$ cat config.mk
export PLATFORM = ihp-sg13g2
export DESIGN_NAME = traffic_phase_scheduler_flat
export DESIGN_NICKNAME = d
export VERILOG_FILES = /design/src/rtl/traffic_phase_scheduler_if.sv /design/src/rtl/traffic_phase_scheduler.sv /design/src/flat_wrapper.sv
export SDC_FILE = /design/constraint.sdc
export NUM_CORES = 1
export LEC_CHECK = 0
export ABC_AREA = 1
export BUFFER_PORTS_ARGS = -buffer_cell sg13g2_buf_4
export CORE_AREA = 18 18 81 84
export DETAILED_ROUTE_END_ITERATION = 8
export DIE_AREA = 0 0 99 102
export PLACE_DENSITY = 0.82
export SYNTH_ARGS = -nofsm -noshare
export SYNTH_HDL_FRONTEND = slang
export SYNTH_SLANG_ARGS = --single-unit
$ cat constraint.sdc
create_clock -name clock -period 3.1 [get_ports clock]
set_input_delay 0.31 -clock clock [delete_from_list [all_inputs] [get_ports clock]]
set_output_delay 0.31 -clock clock [all_outputs]
set_load 0.01 [all_outputs]
$ cat src/rtl/traffic_phase_scheduler_if.sv
// Request/lamp bundle for traffic_phase_scheduler: sensor and button requests in,
// lamp drives, acknowledge pulses and debug phase out.
interface traffic_phase_scheduler_if;
    logic       req_ns;
    logic       req_ew;
    logic       req_ped;
    logic       night;
    logic [3:0] leds;
    logic       walk;
    logic       ack_ns;
    logic       ack_ew;
    logic       ack_ped;
    logic [2:0] phase;

    modport master (
        output req_ns, req_ew, req_ped, night,
        input  leds, walk, ack_ns, ack_ew, ack_ped, phase
    );

    modport slave (
        input  req_ns, req_ew, req_ped, night,
        output leds, walk, ack_ns, ack_ew, ack_ped, phase
    );
endinterface

$ cat src/rtl/traffic_phase_scheduler.sv
// Round-robin intersection phase controller (NS, EW, pedestrian) with prescaled dwell timer.
// Optional night flashing-yellow mode is enabled by defining TRAFFIC_NIGHT_FLASH_EN.
module traffic_phase_scheduler #(
    parameter int unsigned PRE_SCALE       = 2,
    parameter logic [7:0]  MIN_GREEN_TICKS = 8'd40,
    parameter logic [7:0]  YELLOW_TICKS    = 8'd10,
    parameter logic [7:0]  ALL_RED_TICKS   = 8'd4,
    parameter logic [7:0]  WALK_TICKS      = 8'd30
) (
    input logic                      clock,
    input logic                      reset_n,
    traffic_phase_scheduler_if.slave bus
);
    localparam int unsigned CW = 8 + PRE_SCALE;

    typedef enum logic [2:0] {
        NS_GREEN  = 3'd0,
        NS_YELLOW = 3'd1,
        EW_GREEN  = 3'd2,
        EW_YELLOW = 3'd3,
        ALL_RED   = 3'd4,
        WALK      = 3'd5,
        FLASH     = 3'd6
    } state_t;

    typedef enum logic [1:0] {SRV_NS, SRV_EW, SRV_PED} served_t;

    state_t          state, state_n;
    served_t         last_served, served_n;
    logic [CW-1:0]   counter;
    logic            expire, reload;
    logic            pend_ns, pend_ew, pend_ped;
    logic            enter_ns, enter_ew, enter_ped;
    logic [3:0]      leds_q, leds_n;
    logic            walk_q, ack_ns_q, ack_ew_q, ack_ped_q;

    function automatic logic [CW-1:0] load_of(input state_t s);
        logic [7:0] t;
        case (s)
            NS_GREEN, EW_GREEN:   t = MIN_GREEN_TICKS;
            NS_YELLOW, EW_YELLOW: t = YELLOW_TICKS;
            WALK:                 t = WALK_TICKS;
`ifdef TRAFFIC_NIGHT_FLASH_EN
            FLASH:                t = YELLOW_TICKS;
`endif
            default:              t = ALL_RED_TICKS;
        endcase
        return CW'(t) << PRE_SCALE;
    endfunction

    assign expire    = (counter == '0);
    assign enter_ns  = (state_n == NS_GREEN) && (state != NS_GREEN);
    assign enter_ew  = (state_n == EW_GREEN) && (state != EW_GREEN);
    assign enter_ped = (state_n == WALK)     && (state != WALK);

    always_comb begin
        state_n  = state;
        served_n = last_served;
        reload   = 1'b0;
        case (state)
            NS_GREEN:  if (expire && (pend_ew || pend_ped)) state_n = NS_YELLOW;
            EW_GREEN:  if (expire && (pend_ns || pend_ped)) state_n = EW_YELLOW;
            NS_YELLOW, EW_YELLOW, WALK: if (expire) state_n = ALL_RED;
            ALL_RED: if (expire) begin
`ifdef TRAFFIC_NIGHT_FLASH_EN
                if (bus.night) state_n = FLASH;
                else
`endif
                begin
                    // Search starts just after the last granted requester; with nothing
                    // pending the light rests in NS green without moving the pointer.
                    state_n = NS_GREEN;
                    case (last_served)
                        SRV_NS: begin
                            if (pend_ew)       begin state_n = EW_GREEN; served_n = SRV_EW;  end
                            else if (pend_ped) begin state_n = WALK;     served_n = SRV_PED; end
                            else if (pend_ns)  begin state_n = NS_GREEN; served_n = SRV_NS;  end
                        end
                        SRV_EW: begin
                            if (pend_ped)      begin state_n = WALK;     served_n = SRV_PED; end
                            else if (pend_ns)  begin state_n = NS_GREEN; served_n = SRV_NS;  end
                            else if (pend_ew)  begin state_n = EW_GREEN; served_n = SRV_EW;  end
                        end
                        default: begin
                            if (pend_ns)       begin state_n = NS_GREEN; served_n = SRV_NS;  end
                            else if (pend_ew)  begin state_n = EW_GREEN; served_n = SRV_EW;  end
                            else if (pend_ped) begin state_n = WALK;     served_n = SRV_PED; end
                        end
                    endcase
                end
            end
`ifdef TRAFFIC_NIGHT_FLASH_EN
            FLASH: if (expire) begin
                if (bus.night) reload  = 1'b1;
                else           state_n = ALL_RED;
            end
`endif
            default: state_n = ALL_RED;
        endcase
    end

    always_comb begin
        leds_n = '0;
        case (state_n)
            NS_GREEN:  leds_n = 4'b1000;
            NS_YELLOW: leds_n = 4'b0100;
            EW_GREEN:  leds_n = 4'b0010;
            EW_YELLOW: leds_n = 4'b0001;
`ifdef TRAFFIC_NIGHT_FLASH_EN
            // XOR with 0101 swaps between the NS and EW yellow lamps
            FLASH:     leds_n = (state != FLASH) ? 4'b0100 : (reload ? (leds_q ^ 4'b0101) : leds_q);
`endif
            default:   leds_n = '0;
        endcase
    end

    always_ff @(posedge clock or negedge reset_n) begin
        if (!reset_n) begin
            state       <= ALL_RED;
            last_served <= SRV_PED;
            counter     <= CW'(ALL_RED_TICKS) << PRE_SCALE;
            pend_ns     <= 1'b0;
            pend_ew     <= 1'b0;
            pend_ped    <= 1'b0;
            leds_q      <= '0;
            walk_q      <= 1'b0;
            ack_ns_q    <= 1'b0;
            ack_ew_q    <= 1'b0;
            ack_ped_q   <= 1'b0;
        end else begin
            state       <= state_n;
            last_served <= served_n;
            if ((state_n != state) || reload) counter <= load_of(state_n);
            else if (!expire)                 counter <= counter - CW'(1);
            pend_ns     <= enter_ns  ? 1'b0 : (pend_ns  | (bus.req_ns  && (state != NS_GREEN)));
            pend_ew     <= enter_ew  ? 1'b0 : (pend_ew  | (bus.req_ew  && (state != EW_GREEN)));
            pend_ped    <= enter_ped ? 1'b0 : (pend_ped | (bus.req_ped && (state != WALK)));
            ack_ns_q    <= enter_ns  & pend_ns;
            ack_ew_q    <= enter_ew  & pend_ew;
            ack_ped_q   <= enter_ped & pend_ped;
            leds_q      <= leds_n;
            walk_q      <= (state_n == WALK);
        end
    end

    assign bus.leds    = leds_q;
    assign bus.walk    = walk_q;
    assign bus.ack_ns  = ack_ns_q;
    assign bus.ack_ew  = ack_ew_q;
    assign bus.ack_ped = ack_ped_q;
    assign bus.phase   = state;
endmodule

$ cat src/flat_wrapper.sv
// flat-port wrapper written by rule: the top's interface ports become plain ports
module traffic_phase_scheduler_flat 
#(
    parameter int unsigned PRE_SCALE       = 2,
    parameter logic [7:0]  MIN_GREEN_TICKS = 8'd40,
    parameter logic [7:0]  YELLOW_TICKS    = 8'd10,
    parameter logic [7:0]  ALL_RED_TICKS   = 8'd4,
    parameter logic [7:0]  WALK_TICKS      = 8'd30
)
  (clock, reset_n, bus_req_ns, bus_req_ew, bus_req_ped, bus_night, bus_leds, bus_walk, bus_ack_ns, bus_ack_ew, bus_ack_ped, bus_phase);
  traffic_phase_scheduler_if bus_i ();
  input logic clock;
  input logic reset_n;
  input wire logic [$bits(bus_i.req_ns)-1:0] bus_req_ns;
  input wire logic [$bits(bus_i.req_ew)-1:0] bus_req_ew;
  input wire logic [$bits(bus_i.req_ped)-1:0] bus_req_ped;
  input wire logic [$bits(bus_i.night)-1:0] bus_night;
  output wire logic [$bits(bus_i.leds)-1:0] bus_leds;
  output wire logic [$bits(bus_i.walk)-1:0] bus_walk;
  output wire logic [$bits(bus_i.ack_ns)-1:0] bus_ack_ns;
  output wire logic [$bits(bus_i.ack_ew)-1:0] bus_ack_ew;
  output wire logic [$bits(bus_i.ack_ped)-1:0] bus_ack_ped;
  output wire logic [$bits(bus_i.phase)-1:0] bus_phase;
  assign bus_i.req_ns = bus_req_ns;
  assign bus_i.req_ew = bus_req_ew;
  assign bus_i.req_ped = bus_req_ped;
  assign bus_i.night = bus_night;
  assign bus_leds = bus_i.leds;
  assign bus_walk = bus_i.walk;
  assign bus_ack_ns = bus_i.ack_ns;
  assign bus_ack_ew = bus_i.ack_ew;
  assign bus_ack_ped = bus_i.ack_ped;
  assign bus_phase = bus_i.phase;
  traffic_phase_scheduler #(.PRE_SCALE(PRE_SCALE), .MIN_GREEN_TICKS(MIN_GREEN_TICKS), .YELLOW_TICKS(YELLOW_TICKS), .ALL_RED_TICKS(ALL_RED_TICKS), .WALK_TICKS(WALK_TICKS)) u_core (.clock(clock), .reset_n(reset_n), .bus(bus_i));
endmodule
==> metrics.md, run 1 <==
| Metric | Value |
|---|---|
| Detailed Place HPWL | `between 2000 and 3000 um` |
| WP depth | `11` |
| WP data arrival | `2200 ps` |
| Die Height | `approximately 100 um` |
| FF-to-FF Start | `u_core.counter[0]` |
| Final hold violation count | `0` |
| CTS max path bufs | `2` |
| Share of cells above drive strength 1 | `between 15 and 20%` |
| Rows | `17` |
| Largest family of logic cells by synthesized area | `simple AND/OR/NAND/NOR gates` |
| Worst reg2reg path endpoint | `u_core.counter[4]` |
| Leak pwr | `105 nW` |
| Routed vias/inst | `~6.0` |
| CP Class | `reg2reg` |
| Largest net degree at the start of global routing | `9` |
| Starting Density | `between 50% and 60%` |
| Die Wd | `a little under 100 um` |
| Fmax | `~0.48 GHz` |
| R2R setup slack | `between 1000 and 1500 ps` |
| Setup TNS Final | `0 ps` |
| Final worst setup slack | `around 1000 ps` |
| Placed Instance Area | `roughly 2500 um2` |
| Antenna violations before repair | `0` |
| Area grow syn2layout | `12.5%` |
| Crit share post-route | `67.5%` |
| Fill count | `slightly above 200` |
| Post-CTS setup buffer count | `0` |
| # resized after CTS | `0` |
| Clock sink count | `26` |
| Yosys warns | `1` |
| Path depth of the worst reg2reg path | `11` |
| Buffers on Ports | `15` |
| Via count | `approximately 1.0k` |
| XOR/XNOR Fraction of Synth Area | `3.15%` |
| FF+latch count, synth | `26` |
| Crit. Startpoint | `u_core.counter[0]` |
| Tmin final | `2090 ps` |
| Worst VDD drop | `3780 uV` |
| Core Area | `approximately 4000 um2` |
| Gpl congestion | `between 0.4 and 0.5` |
| Critical Path Slowest Stage Cell | `nand4_1` |
| Post-synthesis sequential area ratio | `roughly 55%` |
| Final wirelength | `around 3600 um` |
| Max-fanout violation count | `0` |
| Compound-Gate Fraction of Synth Area | `between 8 and 9%` |
| Clock-pin slew on the worst setup and hold paths | `~70 ps` |
| Fin util | `between 60% and 70%` |
| Status | `complete, no violations` |
| Final worst clock skew | `about 5.5 ps` |
| Multiplexer share of the synthesized area | `less than 1%` |
| CP max stage delay | `~280 ps` |
| Worst hold slack | `approximately 290 ps` |
| Critical path, cell by cell | `nor2_2 > nand4_1 > nor3_2 > nand4_1 > buf_1 > o21ai_1 > nand3_1 > nand2_2 > nand2_2 > nor2_2 > nand2b_1` |
| Post-Syn Nets | `~150` |
| Max-slew violations | `0` |
| Worst hold-check path type | `in2reg` |
| Startpoint Class | `flop` |
| Total grt overflow | `0` |
| Die area | `~10000 um2` |
| Post-placement cell count | `between 150 and 200` |
| CP Max Fanout | `8` |
| Post-Place Worst Slack | `1110 ps` |
| Cells after synthesis | `about 150` |
| Buf/Inv on CP | `1` |
| Power density cells | `between 200 and 250 nW/um2` |
| RSZ-0062 raised after global routing | `false` |
| Syn_area_per_cell | `between 15 and 20 um2` |
| Hold_buf cts | `0` |
| Worst slew margin | `around 85%` |
| Nets | `179` |
| Yosys cell types | `22` |
| Area of the multi-input gates | `about 900 um2` |
| DR iter-0 viols | `slightly below 70` |
| Design Area, Final | `2590 um2` |
| Fin cells | `approximately 170` |
| Synth Cell Area | `2310 um2` |
| Simple-gate share of the synthesized area | `25.9%` |
| Max-cap violations | `0` |
| Final ANT Viol Nets | `0` |
| Clock Latency Late Sink | `~210 ps` |
| Most frequent cells in the layout | `inv_1 (26), dfrbpq_1 (26), nand2_1 (23)` |
| All-Layer GR Usage | `under 10%` |
| Worst slew pin tran | `~360 ps` |
| H-tree Lvls | `2` |
| Total power | `approximately 0.55 mW` |
| DRC | `0` |
| Vias in the first global route | `1048` |
| Well-Tap Cells | `0` |
| Reg area | `between 1000 and 1500 um2` |
| CTS tree | `done` |
| CP Capture Type | `flop` |
| Ports | `17` |
| Routed len/inst | `approximately 21 um` |
| Crit path max-delay family | `simple AND/OR/NAND/NOR gates` |
| Setup Viol. Count Final | `0` |
| DRT Pass-1 Iters | `4` |
| First-pass GRT wire length | `approximately 6300 um` |
| CTS Buf Count | `5` |
| CP endpoint | `u_core.counter[4]` |
| Crit path required time | `3200 ps` |
| Clk root buf | `buf_2` |
| Diode count | `0` |
-- layer usage --
| layer | vias to the layer above | track usage (%) | routed length (um) |
|---|---|---|---|
| Metal1 | 549 | - | - |
| Metal2 | 466 | 15.6 | 1970 |
| Metal3 | 26 | 8.25 | 1500 |
| Metal4 | 0 | 0 | 132 |
| Metal5 | - | 0 | 0 |
-- sequential cells by signal (all words and copies together) (netlist names) --
register            count
u_core.last_served      2
u_core.bus.leds         4
u_core.bus.phase        3
u_core.bus.walk         1
u_core.bus.ack_ew       1
u_core.bus.ack_ped      1
u_core.pend_ns          1
u_core.pend_ew          1
u_core.bus.ack_ns       1
u_core.pend_ped         1
u_core.counter         10
-- worst min-delay path by stage --
stage | depth (start not counted) | endpoint | from
finish | 3 | u_core.pend_ns | bus_req_ns
global route | 1 | u_core.bus.leds[2] | reset_n
CTS | 3 | u_core.pend_ped | bus_req_ped
detailed placement | 1 | u_core.counter[0] | u_core.counter[0]
global placement | 1 | u_core.counter[0] | u_core.counter[0]
floorplan | 1 | u_core.counter[0] | u_core.counter[0]
-- final cells by class --
type	count	share of cell area, %
clock buffers	5	1.75
clock inverters	2	0.420
inverters	24	5.03
multi-input cells	97	34.2
flip-flops and latches	26	49.1
repair buffers	19	9.51
-- where the power goes --
group / switching (mW) / internal (mW)
Combinational: 0.00451 / 0.00294
Clock: 0.0673 / 0.0343
Sequential: 0.0000000000000000727 / 0.438
-- worst reg2reg max path, delay by kind of cell (launching register included) --
kind | cells | stage delay (ps)
and+or+nand+nor | 9 | 1380
buffers and inverters | 1 | 200
AOI/OAI and AO/OA | 1 | 200
DFF | 1 | 210
-- cells by family after synthesis --
kind of cell | Yosys count
xor+xnor | 5
mux | 1
flops | 26
buf+inv | 25
compound gates | 21
simple gates | 70
-- synth_stat cells, drive strengths merged --
cell    count  area, um2
nand4       2       21.8
nor2b       2       21.8
and3        1       12.7
nor3        5       52.6
inv        24        131
nor4        2       21.8
mux2        1       18.1
nand2      26        200
a21oi      12        109
dfrbpq     26       1270
xnor2       5       72.6
buf         1       14.5
a22oi       3       32.5
nand3      10       90.7
a21o        1       12.7
o21ai       5       45.4
nand2b      3       27.2
nor2       19        149
No activity file was read; power rests on OpenSTA's default activity.
==> run 2, diff against run 1 <==
Settings changed: ABC_AREA 1 to 0, CORE_AREA 18 18 81 84 to not set, CORE_UTILIZATION set to 51, DIE_AREA 0 0 99 102 to not set, PLACE_DENSITY 0.82 to 0.75.
Clock period 3.1 ns to 1.9 ns, I/O delays scaled along.
==> metrics.md, run 2 <==
| Metric | Value |
|---|---|
| Die Wd | `103 um (was 99 um)` |
| Largest net degree at the start of global routing | `9 (unchanged)` |
| DR iter-0 viols | `80 (was 69)` |
| DRT Pass-1 Iters | `4 (unchanged)` |
| Status | `complete, no violations (unchanged)` |
| Cells after synthesis | `137 (was 148)` |
| Via count | `1052 (was 1041)` |
| All-Layer GR Usage | `5.53% (was 5.77%)` |
| Max-slew violations | `0 (unchanged)` |
| Setup Viol. Count Final | `0 (unchanged)` |
| Fmax | `0.638 GHz (was 0.478 GHz)` |
| Most frequent cells in the layout | `dfrbpq_1 (26), o21ai_1 (15), buf_4 (15) (was inv_1 (26), dfrbpq_1 (26), nand2_1 (23))` |
| Buffers on Ports | `15 (unchanged)` |
| Post-synth top cells | `dfrbpq_1 (26), o21ai_1 (15), nor2_1 (13) (was dfrbpq_1 (26), inv_1 (24), nand2_1 (23))` |
| Share of cells above drive strength 1 | `14.1% (was 16.2%)` |
| Starting Density | `54.2% (was 57.5%)` |
| Cell with the most instances after synthesis | `dfrbpq_1 (unchanged)` |
| Post-placement cell count | `156 (was 166)` |
| Gpl congestion | `0.496 (was 0.459)` |
| Die area | `10600 um2 (was 10100 um2)` |
| Yosys cell types | `30 (was 22)` |
| Well-Tap Cells | `0 (unchanged)` |
| Vias in the first global route | `1069 (was 1048)` |
| Clk root buf | `buf_2 (unchanged)` |
| Yosys warns | `1 (unchanged)` |
| Clock Latency Late Sink | `200 ps (was 210 ps)` |
| Post-CTS setup buffer count | `0 (unchanged)` |
| Final hold violation count | `0 (unchanged)` |
| Most common cell after layout, fill and taps aside | `dfrbpq_1` |
| Nets | `169 (was 179)` |
| CTS max path bufs | `2 (unchanged)` |
| Biggest register | `u_core.counter (unchanged)` |
| Leak pwr | `123 nW (was 105 nW)` |
| Max-cap violations | `0 (unchanged)` |
| Clock-pin slew on the worst setup and hold paths | `80 ps (was 70 ps)` |
| Crit share post-route | `82.5% (was 67.5%)` |
| Worst hold-check path type | `in2reg (unchanged)` |
| Top_reg_cell synth | `dfrbpq_1 (unchanged)` |
| Ports | `17 (unchanged)` |
| FF+latch count, synth | `26 (unchanged)` |
| Post-synthesis sequential area ratio | `54.0% (was 55.2%)` |
| Final worst clock skew | `7.50 ps (was 5.55 ps)` |
| Clock Power Share | `18.6% (about the same)` |
| Diode count | `0 (unchanged)` |
| Syn_area_per_cell | `17.2 um2 (was 15.6 um2)` |
| Fin cells | `163 (was 173)` |
| CTS Buf Count | `5 (unchanged)` |
| Sequential group share of total power | `79.9% (was 80.1%)` |
| CTS tree | `done (unchanged)` |
| Area of the multi-input gates | `1000 um2 (was 887 um2)` |
| CP Max Fanout | `7 (was 8)` |
| Worst slew pin tran | `277 ps (was 364 ps)` |
| CP Capture Type | `flop (unchanged)` |
| DRC | `0 (unchanged)` |
| Total grt overflow | `0 (unchanged)` |
| Hold_buf cts | `0 (unchanged)` |
| CP Class | `reg2reg (unchanged)` |
| Clock sink count | `26 (unchanged)` |
| Synth Cell Area | `2360 um2 (was 2310 um2)` |
| Fin util | `60.8% (was 64.7%)` |
| H-tree Lvls | `2 (unchanged)` |
| Max-fanout violation count | `0 (unchanged)` |
| # resized after CTS | `0 (unchanged)` |
| Power density cells | `338 nW/um2 (was 211 nW/um2)` |
| Rows | `17 (unchanged)` |
| Routed len/inst | `24.0 um (was 20.8 um)` |
| Die Height | `103 um (was 102 um)` |
| Combinational Power Share | `1.5% (was 1.4%)` |
| Crit path required time | `2000 ps (was 3200 ps)` |
| Final ANT Viol Nets | `0 (unchanged)` |
| Worst hold slack | `161 ps (was 288 ps)` |
| Reg area | `1270 um2 (unchanged)` |
| Area grow syn2layout | `12.1% (was 12.5%)` |
| Fill count | `219 (was 202)` |
| Top-area cell type share of the netlist area | `54.0% (was 55.2%)` |
| Antenna violations before repair | `0 (unchanged)` |
| Switching pwr | `0.118 mW (was 0.0718 mW)` |
| Worst slew margin | `88.9% (was 85.5%)` |
| Largest cells by area after synthesis | `dfrbpq_1 (54%), o21ai_1 (5.8%), nor2_1 (4.0%) (was dfrbpq_1 (55%), nand2_1 (7.2%), inv_1 (5.7%))` |
| Worst VDD drop | `3950 uV (was 3780 uV)` |
| Detailed Place HPWL | `3130 um (was 2920 um)` |
| WP data arrival | `1660 ps (was 2200 ps)` |
| Final wirelength | `3900 um (was 3600 um)` |
| Yosys top cell by area | `dfrbpq_1 (unchanged)` |
| Sw Ratio | `13.2% (was 13.1%)` |
| First-pass GRT wire length | `6540 um (was 6340 um)` |
| Core Area | `4350 um2 (was 4010 um2)` |
| Setup TNS Final | `0 ps (unchanged)` |
| Tmin final | `1570 ps (was 2090 ps)` |
| Internal | `0.776 mW (was 0.476 mW)` |
| Total power | `0.894 mW (was 0.548 mW)` |
| Startpoint Class | `flop (unchanged)` |
| RSZ-0062 raised after global routing | `false (unchanged)` |
| Post-Syn Nets | `143 (was 154)` |
| Routed vias/inst | `6.45 (was 6.02)` |
| Max reg flops | `10 (unchanged)` |
[run 2: changes by cell type in the layout (fill, tap and decap cells not counted), moves of 3 or more]
cell / delta
or3_1: +3
and2_1: +5
a21o_1: +3
nand3_1: -7
nor2_1: -3
inv_1: -15
a221oi_1: +3
nand2_1: -11
o21ai_1: +10
nor2_2: -3
[run 2: through the flow]
step / cell area (um2) / setup WS, ps
floorplan: 2360 / 639
global placement: 2590 / 445
detailed placement: 2590 / 370
CTS: 2640 / 348
global route: 2640 / 177
finish: 2640 / 332
[run 2: cell type report]
type                       count  area share [%]
clock buffer                   5            1.72
sequential                    26            48.2
multi-input combinational    100            38.0
timing repair buffer          21            9.88
clock inverter                 2           0.412
inverter                       9            1.85
[run 2: power groups by stage]
stage	registers, mW	logic [mW]	clock network (mW)
6_report	0.715	0.0132	0.166
4_1_cts	0.714	0.0134	0.174
3_3_place_gp	0.729	0.0130	0
2_1_floorplan	0.730	0.000478	0
3_5_place_dp	0.729	0.0135	0
5_1_grt	0.712	0.0143	0.193
[run 2: logic make-up after synthesis]
logic type      share of synthesized area [%]
xor+xnor                                 2.46
mux                                      1.54
compound gates                           15.2
flops                                    54.0
simple gates                             23.4
buf+inv                                  3.46
[run 2: critical path, cell delays in order (launching register included)]
cell,delay [ps]
dfrbpq_1,240
nor4_2,290
and4_1,320
buf_1,180
nand2_1,180
nor2_1,160
a21o_1,100
[run 2: final timing paths]
check | start | endpoint | slack, ps | cells past startpoint
min reg2reg | u_core.counter[9] | u_core.counter[9] | 310 | 2
max in group asynchronous | reset_n | u_core.counter[1] | 1220 | 3
max reg2reg | u_core.counter[0] | u_core.counter[6] | 330 | 6
max | u_core.counter[0] | u_core.counter[6] | 330 | 6
min | bus_req_ew | u_core.pend_ew | 160 | 3
min in group asynchronous | reset_n | u_core.bus.ack_ns | 200 | 1
[run 2: layer usage]
metal	vias up	share of wire, %	wire (um)	GRT usage (%)
Metal1	554	-	-	-
Metal5	-	0	0	0
Metal3	32	40	1560	8.08
Metal4	0	2.8	108	0
Metal2	466	57	2240	15.0
==> run 3, diff against run 2 <==
Settings changed: ABC_AREA 0 to 1.
Clock period 1.9 ns to 1.4 ns, I/O delays scaled along.
==> metrics.md, run 3 (synthesized netlist as in run 1, its figures left out) <==
| Metric | Value |
|---|---|
| Worst hold-check path type | `in2reg (unchanged)` |
| Setup Viol. Count Final | `19 (was 0)` |
| Max-cap violations | `0 (unchanged)` |
| Via count | `1167 (was 1052)` |
| Final worst setup slack | `-121 ps (was 332 ps)` |
| Sw Ratio | `13.2% (about the same)` |
| Reg area | `1280 um2 (was 1270 um2)` |
| Detailed Place HPWL | `3130 um (about the same)` |
| CTS Buf Count | `5 (unchanged)` |
| Rows | `17 (unchanged)` |
| Power density cells | `394 nW/um2 (was 338 nW/um2)` |
| Total grt overflow | `0 (unchanged)` |
| Core Area | `4290 um2 (was 4350 um2)` |
| Most frequent cells in the layout | `buf_1 (36), dfrbpq_1 (25), inv_1 (23) (was dfrbpq_1 (26), o21ai_1 (15), buf_4 (15))` |
| Fin cells | `217 (was 163)` |
| Metal3 GRT Util | `8.77% (was 8.08%)` |
| CTS max path bufs | `2 (unchanged)` |
| WP data arrival | `1620 ps (was 1660 ps)` |
| Switching pwr | `0.160 mW (was 0.118 mW)` |
| Gpl congestion | `0.477 (was 0.496)` |
| Internal | `1.05 mW (was 0.776 mW)` |
| Final worst clock skew | `3.67 ps (was 7.50 ps)` |
| Fill count | `207 (was 219)` |
| Combinational Power Share | `1.4% (was 1.5%)` |
| Routed len/inst | `18.9 um (was 24.0 um)` |
| Clock Power Share | `18.6% (about the same)` |
| Crit path required time | `1500 ps (was 2000 ps)` |
| Diode count | `0 (unchanged)` |
| CP Max Fanout | `6 (was 7)` |
| DRC | `0 (unchanged)` |
| Fmax | `0.658 GHz (was 0.638 GHz)` |
| Fin util | `71.8% (was 60.8%)` |
| Worst slew margin | `90.9% (was 88.9%)` |
| Die Wd | `102 um (was 103 um)` |
| Startpoint Class | `flop (unchanged)` |
| Metal2 Wirelength | `2380 um (was 2240 um)` |
| Area grow syn2layout | `33.4% (was 12.1%)` |
| Status | `finished with violations (was complete, no violations)` |
| All-Layer GR Usage | `6.12% (was 5.53%)` |
| Failing checks | `setup timing` |
| CP Class | `reg2reg (unchanged)` |
| Crit share post-route | `109% (was 82.5%)` |
| Ports | `17 (unchanged)` |
| Final hold violation count | `0 (unchanged)` |
| Routed vias/inst | `5.38 (was 6.45)` |
| Tmin final | `1520 ps (was 1570 ps)` |
| Nets | `223 (was 169)` |
| GR Layer Usage Metal2 | `16.7% (was 15.0%)` |
| Worst VDD drop | `6070 uV (was 3950 uV)` |
| DRT Pass-1 Iters | `4 (unchanged)` |
| Clock Latency Late Sink | `210 ps (was 200 ps)` |
| Worst slew pin tran | `229 ps (was 277 ps)` |
| Biggest register | `u_core.counter (unchanged)` |
| Grt peak-use layer | `Metal2 (unchanged)` |
| Metal4 Use GR | `0.141% (was 0%)` |
| Max-fanout violation count | `0 (unchanged)` |
| Well-Tap Cells | `0 (unchanged)` |
| Clk root buf | `buf_2 (unchanged)` |
| Hold_buf cts | `0 (unchanged)` |
| Largest net degree at the start of global routing | `9 (unchanged)` |
| DR iter-0 viols | `57 (was 80)` |
| Die area | `10500 um2 (was 10600 um2)` |
| R2R setup slack | `-120 ps (was 330 ps)` |
| Final ANT Viol Nets | `0 (unchanged)` |
| Buffers on Ports | `15 (unchanged)` |
| Post-placement cell count | `198 (was 156)` |
| H-tree Lvls | `2 (unchanged)` |
| Metal4 wire len | `97 um (was 108 um)` |
| CTS tree | `done (unchanged)` |
| Sequential group share of total power | `80.0% (was 79.9%)` |
| Starting Density | `53.8% (was 54.2%)` |
| First-pass GRT wire length | `7130 um (was 6540 um)` |
| CP Capture Type | `flop (unchanged)` |
| Max-slew violations | `0 (unchanged)` |
| Vias in the first global route | `1239 (was 1069)` |
| Final wirelength | `4110 um (was 3900 um)` |
| Share of cells above drive strength 1 | `30.4% (was 14.1%)` |
| Antenna violations before repair | `0 (unchanged)` |
| RSZ-0062 raised after global routing | `true (was false)` |
| Metal3 wire len | `1630 um (was 1560 um)` |
| Area of the multi-input gates | `996 um2 (was 1000 um2)` |
| Max reg flops | `10 (unchanged)` |
| Most common cell after layout, fill and taps aside | `buf_1 (was dfrbpq_1)` |
| Clock-pin slew on the worst setup and hold paths | `70 ps (was 80 ps)` |
| Die Height | `102 um (was 103 um)` |
| Clock sink count | `26 (unchanged)` |
| Leak pwr | `95.0 nW (was 123 nW)` |
-- run 3: changes by cell type in the layout (fill, tap and decap cells not counted), moves of 5 or more --
cell,delta
buf_1,+30
nand2_2,+8
nor2_2,+11
nor2_1,-5
buf_2,+9
nand2_1,+5
nand3_1,+7
o21ai_1,-10
inv_1,+12
and2_1,-5
-- run 3: path summary, 6_finish.rpt --
path	start	endpoint	cells past startpoint
max	u_core.counter[0]	u_core.counter[4]	13
min	bus_req_ped	u_core.pend_ped	3
max reg2reg	u_core.counter[0]	u_core.counter[4]	13
min reg2reg	u_core.pend_ns	u_core.bus.ack_ns	1
max in group asynchronous	reset_n	u_core.bus.ack_ew	2
min in group asynchronous	reset_n	u_core.bus.leds[2]	1
-- run 3: what timing repair did --
action,4_1_cts,5_1_grt
resized for setup,9,20
setup endpoints to repair,16,25
pin swaps,6,6
setup buffers,11,4
-- run 3: final cells by class --
cell class	count	area share (%)
multi-input cells	97	32.4
inverters	24	4.42
clock buffers	5	1.47
repair buffers	63	19.9
clock inverters	2	0.354
flip-flops and latches	26	41.5
-- run 3: worst max-delay path: stages, from the launching register on --
cell	delay, ps
dfrbpq_2	200
nor2_2	60
nand4_1	140
nor3_2	150
nand4_1	120
buf_4	120
buf_1	70
buf_4	80
nor4_2	130
nor2_2	90
buf_1	100
nand3_1	50
nand2_1	50
nand2b_1	40
-- run 3: power groups by stage --
stage	sequential [mW]	combinational (mW)	clock [mW]
6_report	0.971	0.0171	0.225
3_5_place_dp	0.990	0.0174	0
3_3_place_gp	0.990	0.0165	0
4_1_cts	0.970	0.0174	0.233
2_1_floorplan	0.991	0.0000143	0
5_1_grt	0.967	0.0186	0.264
-- run 3: layer usage --
| metal | vias up | share of wire (%) |
|---|---|---|
| Metal5 | - | 0 |
| Metal4 | 0 | 2.4 |
| Metal3 | 23 | 40 |
| Metal2 | 510 | 58 |
| Metal1 | 634 | - |
-- run 3: through the flow --
step	hold WS [ps]	power, mW	setup TNS [ps]	cell area [um2]	setup slack [ps]
4_1_cts	119	1.22	-1650	2980	-128
5_1_grt	108	1.25	-4790	3080	-275
2_1_floorplan	237	0.991	-1010	2320	-146
6_report	119	1.21	-1530	3080	-121
3_3_place_gp	285	1.01	-426	2820	-69.9
3_5_place_dp	293	1.01	-955	2820	-109
